==> config.mk <==
export PLATFORM = ihp-sg13g2
export DESIGN_NAME = y86_stage_sequencer
export DESIGN_NICKNAME = d
export VERILOG_FILES = /design/src/rtl/y86_pkg.sv /design/src/rtl/y86_wait_timer.sv /design/src/rtl/y86_stage_sequencer.sv
export SDC_FILE = /design/constraint.sdc
export NUM_CORES = 1
export LEC_CHECK = 0
export BUFFER_PORTS_ARGS = -buffer_cell sg13g2_buf_2
export CORE_MARGIN = 24
export CORE_UTILIZATION = 46
export CTS_CLUSTER_DIAMETER = 150
export CTS_CLUSTER_SIZE = 8
export DETAILED_ROUTE_END_ITERATION = 10
export MAX_ROUTING_LAYER = Metal4
export PLACE_DENSITY_LB_ADDON = 0.15
export SLEW_MARGIN = 10
export SYNTH_ARGS = -nofsm -noshare
export SYNTH_HDL_FRONTEND = slang
export SYNTH_HIERARCHICAL = 1
export SYNTH_SLANG_ARGS = --single-unit
==> constraint.sdc <==
create_clock -name clk -period 2.06 [get_ports clk]
set_input_delay 0.206 -clock clk [delete_from_list [all_inputs] [get_ports clk]]
set_output_delay 0.206 -clock clk [all_outputs]
set_load 0.1 [all_outputs]
==> src/rtl/y86_pkg.sv <==
// ============================================================================
// y86_pkg
// ----------------------------------------------------------------------------
// Shared definitions for the Y86 SEQ stage sequencer:
//   - state_t       : sequencer FSM states
//   - stat_t        : processor status codes (AOK/HLT/ADR/INS)
//   - ICODE_*       : Y86 instruction codes
//   - TIMER_W       : width of the handshake wait counter (holds 0..254)
//   - is_mem_icode  : true for instructions that access data memory
// ============================================================================
package y86_pkg;

    typedef enum logic [3:0] {
        S_IDLE,
        S_FETCH,
        S_FWAIT,
        S_EXEC,
        S_MEM,
        S_MWAIT,
        S_WB,
        S_PCUPD,
        S_HALTED,
        S_FAULT
    } state_t;

    typedef enum logic [2:0] {
        STAT_AOK = 3'd1,
        STAT_HLT = 3'd2,
        STAT_ADR = 3'd3,
        STAT_INS = 3'd4
    } stat_t;

    localparam logic [3:0] ICODE_HALT   = 4'h0;
    localparam logic [3:0] ICODE_NOP    = 4'h1;
    localparam logic [3:0] ICODE_RRMOVQ = 4'h2;
    localparam logic [3:0] ICODE_IRMOVQ = 4'h3;
    localparam logic [3:0] ICODE_RMMOVQ = 4'h4;
    localparam logic [3:0] ICODE_MRMOVQ = 4'h5;
    localparam logic [3:0] ICODE_OPQ    = 4'h6;
    localparam logic [3:0] ICODE_JXX    = 4'h7;
    localparam logic [3:0] ICODE_CALL   = 4'h8;
    localparam logic [3:0] ICODE_RET    = 4'h9;
    localparam logic [3:0] ICODE_PUSHQ  = 4'hA;
    localparam logic [3:0] ICODE_POPQ   = 4'hB;

    // Wide enough for the largest supported timeout (255).
    localparam int TIMER_W = 8;

    // Instructions whose memory stage must wait for a data-memory handshake.
    function automatic logic is_mem_icode(input logic [3:0] ic);
        case (ic)
            ICODE_RMMOVQ, ICODE_MRMOVQ,
            ICODE_CALL,   ICODE_RET,
            ICODE_PUSHQ,  ICODE_POPQ: is_mem_icode = 1'b1;
            default:                  is_mem_icode = 1'b0;
        endcase
    endfunction

endpackage

==> src/rtl/y86_wait_timer.sv <==
// ============================================================================
// y86_wait_timer
// ----------------------------------------------------------------------------
// Counts consecutive cycles spent in a handshake wait state and flags the
// cycle in which the budget of MEM_TIMEOUT cycles is used up.
//
// Parameters:
//   MEM_TIMEOUT : number of waiting cycles allowed (1..255)
//
// Ports:
//   clk     in  : clock
//   rst     in  : synchronous active-high reset
//   waiting in  : sequencer is in FWAIT or MWAIT this cycle
//   timeout out : this is the MEM_TIMEOUT-th waiting cycle
//
// The counter holds the number of waiting cycles already completed, so it
// reads 0 in the first cycle of a wait and is held at 0 whenever the
// sequencer is not waiting, which clears it on every entry to a wait state.
// ============================================================================
module y86_wait_timer
    import y86_pkg::*;
#(
    parameter int MEM_TIMEOUT = 15
) (
    input  logic clk,
    input  logic rst,
    input  logic waiting,
    output logic timeout
);

    logic [TIMER_W-1:0] count;

    // NOTE: sequential state is written with non-blocking assignments only,
    // so every flop samples values from before the clock edge.
    always_ff @(posedge clk) begin
        if (rst || !waiting) begin
            count <= '0;
        end else begin
            count <= count + TIMER_W'(1);
        end
    end

    // The sequencer leaves the wait state on this flag, so the counter never
    // runs past MEM_TIMEOUT-1.
    assign timeout = waiting && (count == TIMER_W'(MEM_TIMEOUT - 1));

endmodule

==> src/rtl/y86_stage_sequencer.sv <==
// ============================================================================
// y86_stage_sequencer
// ----------------------------------------------------------------------------
// Clocked stage sequencer for the Y86 SEQ core. Issues one-cycle enable
// strobes to the fetch, execute, memory, write-back and PC-update stages,
// waits on the fetch and data-memory handshakes with a bounded timeout and
// tracks the processor status.
//
// Parameters:
//   MEM_TIMEOUT : max waiting cycles on fetch_ack / dmem_ready (1..255)
//   CNT_W       : width of the performance counters
//
// Ports:
//   clk, rst                 : clock, synchronous active-high reset
//   start                    : leave IDLE and begin fetching
//   fetch_ack                : fetch stage finished aligning/decoding
//   instr_valid, imem_err    : fetch status, sampled with fetch_ack
//   icode                    : instruction code, sampled with fetch_ack
//   dmem_ready, dmem_err     : data-memory completion and its status
//   fet, exec, mem,
//   write_back, pc_update    : registered one-cycle stage strobes
//   busy                     : sequencer is running an instruction
//   stat                     : 1 AOK, 2 HLT, 3 ADR, 4 INS
//   cycle_count, instr_count : performance counters
//
// Configuration:
//   Y86_SEQ_PERF_EN : when defined, cycle_count/instr_count are live
//                     counters; otherwise both read 0 and no counter flops
//                     are built.
//
// Every output is registered together with the state transition that
// produces it, so a strobe is high exactly while the FSM sits in the
// matching state and busy/stat change in the same cycle as the state.
// ============================================================================
module y86_stage_sequencer
    import y86_pkg::*;
#(
    parameter int MEM_TIMEOUT = 15,
    parameter int CNT_W       = 32
) (
    input  logic             clk,
    input  logic             rst,
    input  logic             start,
    input  logic             fetch_ack,
    input  logic             instr_valid,
    input  logic             imem_err,
    input  logic [3:0]       icode,
    input  logic             dmem_ready,
    input  logic             dmem_err,
    output logic             fet,
    output logic             exec,
    output logic             mem,
    output logic             write_back,
    output logic             pc_update,
    output logic             busy,
    output logic [2:0]       stat,
    output logic [CNT_W-1:0] cycle_count,
    output logic [CNT_W-1:0] instr_count
);

    state_t     state;
    stat_t      stat_q;
    logic [3:0] icode_q;
    logic       waiting;
    logic       timeout;

    assign waiting = (state == S_FWAIT) || (state == S_MWAIT);
    assign stat    = stat_q;

    y86_wait_timer #(
        .MEM_TIMEOUT (MEM_TIMEOUT)
    ) u_wait_timer (
        .clk     (clk),
        .rst     (rst),
        .waiting (waiting),
        .timeout (timeout)
    );

    // ------------------------------------------------------------------------
    // Sequencer FSM. Acks are examined before the timeout flag, so an ack in
    // the last allowed waiting cycle still completes the handshake.
    // ------------------------------------------------------------------------
    always_ff @(posedge clk) begin
        if (rst) begin
            state      <= S_IDLE;
            stat_q     <= STAT_AOK;
            icode_q    <= ICODE_HALT;
            busy       <= 1'b0;
            fet        <= 1'b0;
            exec       <= 1'b0;
            mem        <= 1'b0;
            write_back <= 1'b0;
            pc_update  <= 1'b0;
        end else begin
            // Strobes default low; only the transition into a stage raises one.
            fet        <= 1'b0;
            exec       <= 1'b0;
            mem        <= 1'b0;
            write_back <= 1'b0;
            pc_update  <= 1'b0;

            case (state)
                S_IDLE: begin
                    if (start) begin
                        state <= S_FETCH;
                        fet   <= 1'b1;
                        busy  <= 1'b1;
                    end
                end

                S_FETCH: begin
                    state <= S_FWAIT;
                end

                S_FWAIT: begin
                    if (fetch_ack) begin
                        if (imem_err) begin
                            state  <= S_FAULT;
                            stat_q <= STAT_ADR;
                            busy   <= 1'b0;
                        end else if (!instr_valid) begin
                            state  <= S_FAULT;
                            stat_q <= STAT_INS;
                            busy   <= 1'b0;
                        end else begin
                            icode_q <= icode;
                            state   <= S_EXEC;
                            exec    <= 1'b1;
                        end
                    end else if (timeout) begin
                        state  <= S_FAULT;
                        stat_q <= STAT_ADR;
                        busy   <= 1'b0;
                    end
                end

                S_EXEC: begin
                    state <= S_MEM;
                    mem   <= 1'b1;
                end

                S_MEM: begin
                    if (is_mem_icode(icode_q)) begin
                        state <= S_MWAIT;
                    end else begin
                        state      <= S_WB;
                        write_back <= 1'b1;
                    end
                end

                S_MWAIT: begin
                    if (dmem_ready) begin
                        if (dmem_err) begin
                            state  <= S_FAULT;
                            stat_q <= STAT_ADR;
                            busy   <= 1'b0;
                        end else begin
                            state      <= S_WB;
                            write_back <= 1'b1;
                        end
                    end else if (timeout) begin
                        state  <= S_FAULT;
                        stat_q <= STAT_ADR;
                        busy   <= 1'b0;
                    end
                end

                S_WB: begin
                    state     <= S_PCUPD;
                    pc_update <= 1'b1;
                end

                S_PCUPD: begin
                    if (icode_q == ICODE_HALT) begin
                        state  <= S_HALTED;
                        stat_q <= STAT_HLT;
                        busy   <= 1'b0;
                    end else begin
                        state <= S_FETCH;
                        fet   <= 1'b1;
                    end
                end

                // Absorbing: only rst leaves these.
                S_HALTED, S_FAULT: begin
                end

                default: begin
                    state <= S_IDLE;
                    busy  <= 1'b0;
                end
            endcase
        end
    end

    // ------------------------------------------------------------------------
    // Performance counters. Both wrap naturally at 2^CNT_W.
    // ------------------------------------------------------------------------
`ifdef Y86_SEQ_PERF_EN
    logic [CNT_W-1:0] cycle_q;
    logic [CNT_W-1:0] instr_q;

    always_ff @(posedge clk) begin
        if (rst) begin
            cycle_q <= '0;
            instr_q <= '0;
        end else begin
            if (busy) begin
                cycle_q <= cycle_q + CNT_W'(1);
            end
            // Counts the halt instruction's PC-update cycle as well.
            if (state == S_PCUPD) begin
                instr_q <= instr_q + CNT_W'(1);
            end
        end
    end

    assign cycle_count = cycle_q;
    assign instr_count = instr_q;
`else
    assign cycle_count = '0;
    assign instr_count = '0;
`endif

endmodule

==> metrics.cfg <==
[critical_path]
rr_worst_depth = 10
crit_path_cell_trace = nand2_1 > o21ai_1 > and2_1 > nand4_1 > nor4_1 > buf_1 > nand3b_1 > and2_1 > a21o_1 > a221oi_1
crit_top_cell = and2_1
critPathMaxStageDelay_ns = 0.27
start_kind = register
cp_max_fo = 8
endpoint_kind = register
timing_worst_setup_path_type = reg2reg
worstPathRequired_ns = 2.11
crit_arrival_ns = 1.74
slowest_stage = dfrbpq_1

[pwr]
power_frac_clock_pct = 12.7
power_density_nw_per_um2 = 435.0
p_int_mw = 0.9522
power_mw = 1.578
combPwrFrac_pct = 40.1
power_switching_mw = 0.6261
p_seq_share_pct = 47.1
peakVddDrop_mv = 3.504
leakage_nw = 196.2
switching_share_pct = 39.66

[final_layout]
drive_gt1_share_pct = 10.10
ff_latch_area_um2 = 1225
nets = 308
nFillCells = 393
synthToLayoutAreaGrowth_pct = 12.99
final_area_um2 = 3629
multi_input_comb_area_um2 = 1344
fin_cells = 297
diodes = 0

[grt]
grtUsagemetal2_pct = 12.52
gr-usage-metal3_pct = 9.786
grt_pass1_vias = 1621
grt_max_degree = 9
grt_use_total_pct = 7.649
grt-busiest-layer = Metal2
overflow = 0
grt_pass1_wl_um = 10660
antenna_found_initial = 0
grt_util_metal4_pct = 0

[logic_synthesis]
synthSimpleGateAreaFrac_pct = 26.78
synth.yosys.warnings = 4
muxShareOfSynthArea_pct = 2.825
synth_compound_area_share_pct = 10.45
synth_top_area_share_pct = 38.14
synth.cells.most_frequent = buf_1, dfrbpq_1, a21oi_1, nor2_1, nand2_1
synth_top_area_cell = dfrbpq_1
synth.distinct_cells = 35
ys.flop_type = dfrbpq_1
yosysSeqAreaShare_pct = 38.14
synthTopCellsByArea = dfrbpq_1, buf_1, a21oi_1, nor2_1, nand2_1
synth.cell_area_um2 = 3211
syn_area_per_cell_um2 = 13.33
synthCells = 241
synth_seq_cells = 25
yosysMostFrequentCell = buf_1
synth_comb_area_leader = simple AND/OR/NAND/NOR gates
synthXorXnorAreaFrac_pct = 1.808

[sta]
holdWs_ns = 0.1845
worst_slew_pin_slew_ns = 0.4225
period_minus_slack_ns = 1.684
tns_ns = 0
setup_viol = 0
slew_viol_final = 0
rsz0062_at_grt = no
drv_fanout = 0
hold_viol_final = 0
fin_worst_skew_ns = 0.004217
fmax_mhz = 593.8
post-route-period-util_pct = 81.75
slew_headroom_pct = 83.15

[clocking]
path_clk_slew_ns = 0.05
cts_sinks = 25
cts_buffer_depth = 2
cts-root-buf = buf_4
cts_made_buffers = 5
cts_hold_buf = 0
cts_tree = built
cts_resized = 0
insertion_delay_ns = 0.20
post-cts-setup-buffers = 0
htree_levels = 2

[floorplanning]
initial_utilization_pct = 48.44
dieArea_um2 = 17310
die_w_um = 131.6
row_count = 21
die_y_um = 131.6
io_pins = 85
tap_cells = 0
core_area_um2 = 6630

[drt]
vias = 1485
wirelength_um = 6905
drtIter0Drc = 89
antenna_left = 0
vias_per_cell = 5.000
drc = 0
first_pass_iters = 4
detail_route.wl_per_cell_um = 23.25

[placed_design]
dpl.cell_count = 289
dp_hpwl_um = 5843
gp_congestion = 0.7070
place_area_um2 = 3540
port_buffers = 20

[job]
cap_violations = 0

[min_path]
hold_path_class = in2reg
holdPathStages = 3

[status]
outcome = finished, final reports clean

## power groups by stage
stage | logic [mW] | registers, mW | clock network, mW
after floorplan | 0.512 | 0.817 | 0
after global placement | 0.619 | 0.752 | 0
after detailed placement | 0.618 | 0.753 | 0
after CTS | 0.620 | 0.744 | 0.208
after global routing | 0.678 | 0.749 | 0.228
final | 0.634 | 0.744 | 0.201
## worst max-delay path, delay by kind of cell (launching register included)
family          cells  cell delay [ns]
simple gates        6             0.74
flops               1             0.27
buf+inv             1             0.19
compound gates      3             0.34
## routing by layer
| layer | wire (um) | share of wire (%) |
|---|---|---|
| Metal2 | 3245 | 47 |
| Metal5 | 0 | 0 |
| Metal3 | 3495 | 51 |
| Metal4 | 165 | 2.4 |
## placed cells by master, fill, tap and decap left out, drive strengths merged, types with 6 or more instances in the layout
master / netlist / final
a21oi: 16 / 16
buf: 70 / 37
nor3: 6 / 6
o21ai: 8 / 8
inv: 10 / 13
nand4: 7 / 7
tiehi: 2 / 25
and4: 6 / 6
and2: 9 / 9
dfrbpq: 25 / 25
nand2: 14 / 14
nor2: 17 / 17
tielo: 1 / 64
nor2b: 7 / 7
## through the flow
step,utilization [%],worst slack [ns]
floorplan,-,0.3649
global placement,53.39,0.4707
detailed placement,53.39,0.4085
CTS,54.73,0.3888
global route,54.73,0.2069
finish,54.73,0.3759
## final cells by class
cell class	instances	area share [%]
clock buffers	5	2.000
clock inverters	3	0.4500
inverters	10	1.550
multi-input cells	133	37.05
flip-flops and latches	25	33.75
tie cells	89	17.80
repair buffers	32	7.400
## cells by family after synthesis
group / Yosys count
xor gates and xnor gates: 4
DFF: 25
other: 3
and+or+nand+nor: 91
AOI/OAI and AO/OA: 33
buffers and inverters: 80
muxes: 5
## path summary, 6_finish.rpt
check                           startpoint         end  slack [ns]
worst min register to register     stat[1]     stat[1]        0.32
worst max-delay path              state[2]    state[0]        0.38
worst max register to register    state[2]    state[0]        0.38
worst min-delay path              icode[0]  icode_q[0]        0.18
## sequential cells by signal, summed over array words and instances, names as in the netlist
signal and count:
pc_update 1, icode_q 4, u_wait_timer/count 8, state 4, exec 1, mem 1, stat 3, write_back 1
fet 1, busy 1
No activity file was read; power rests on OpenSTA's default activity.
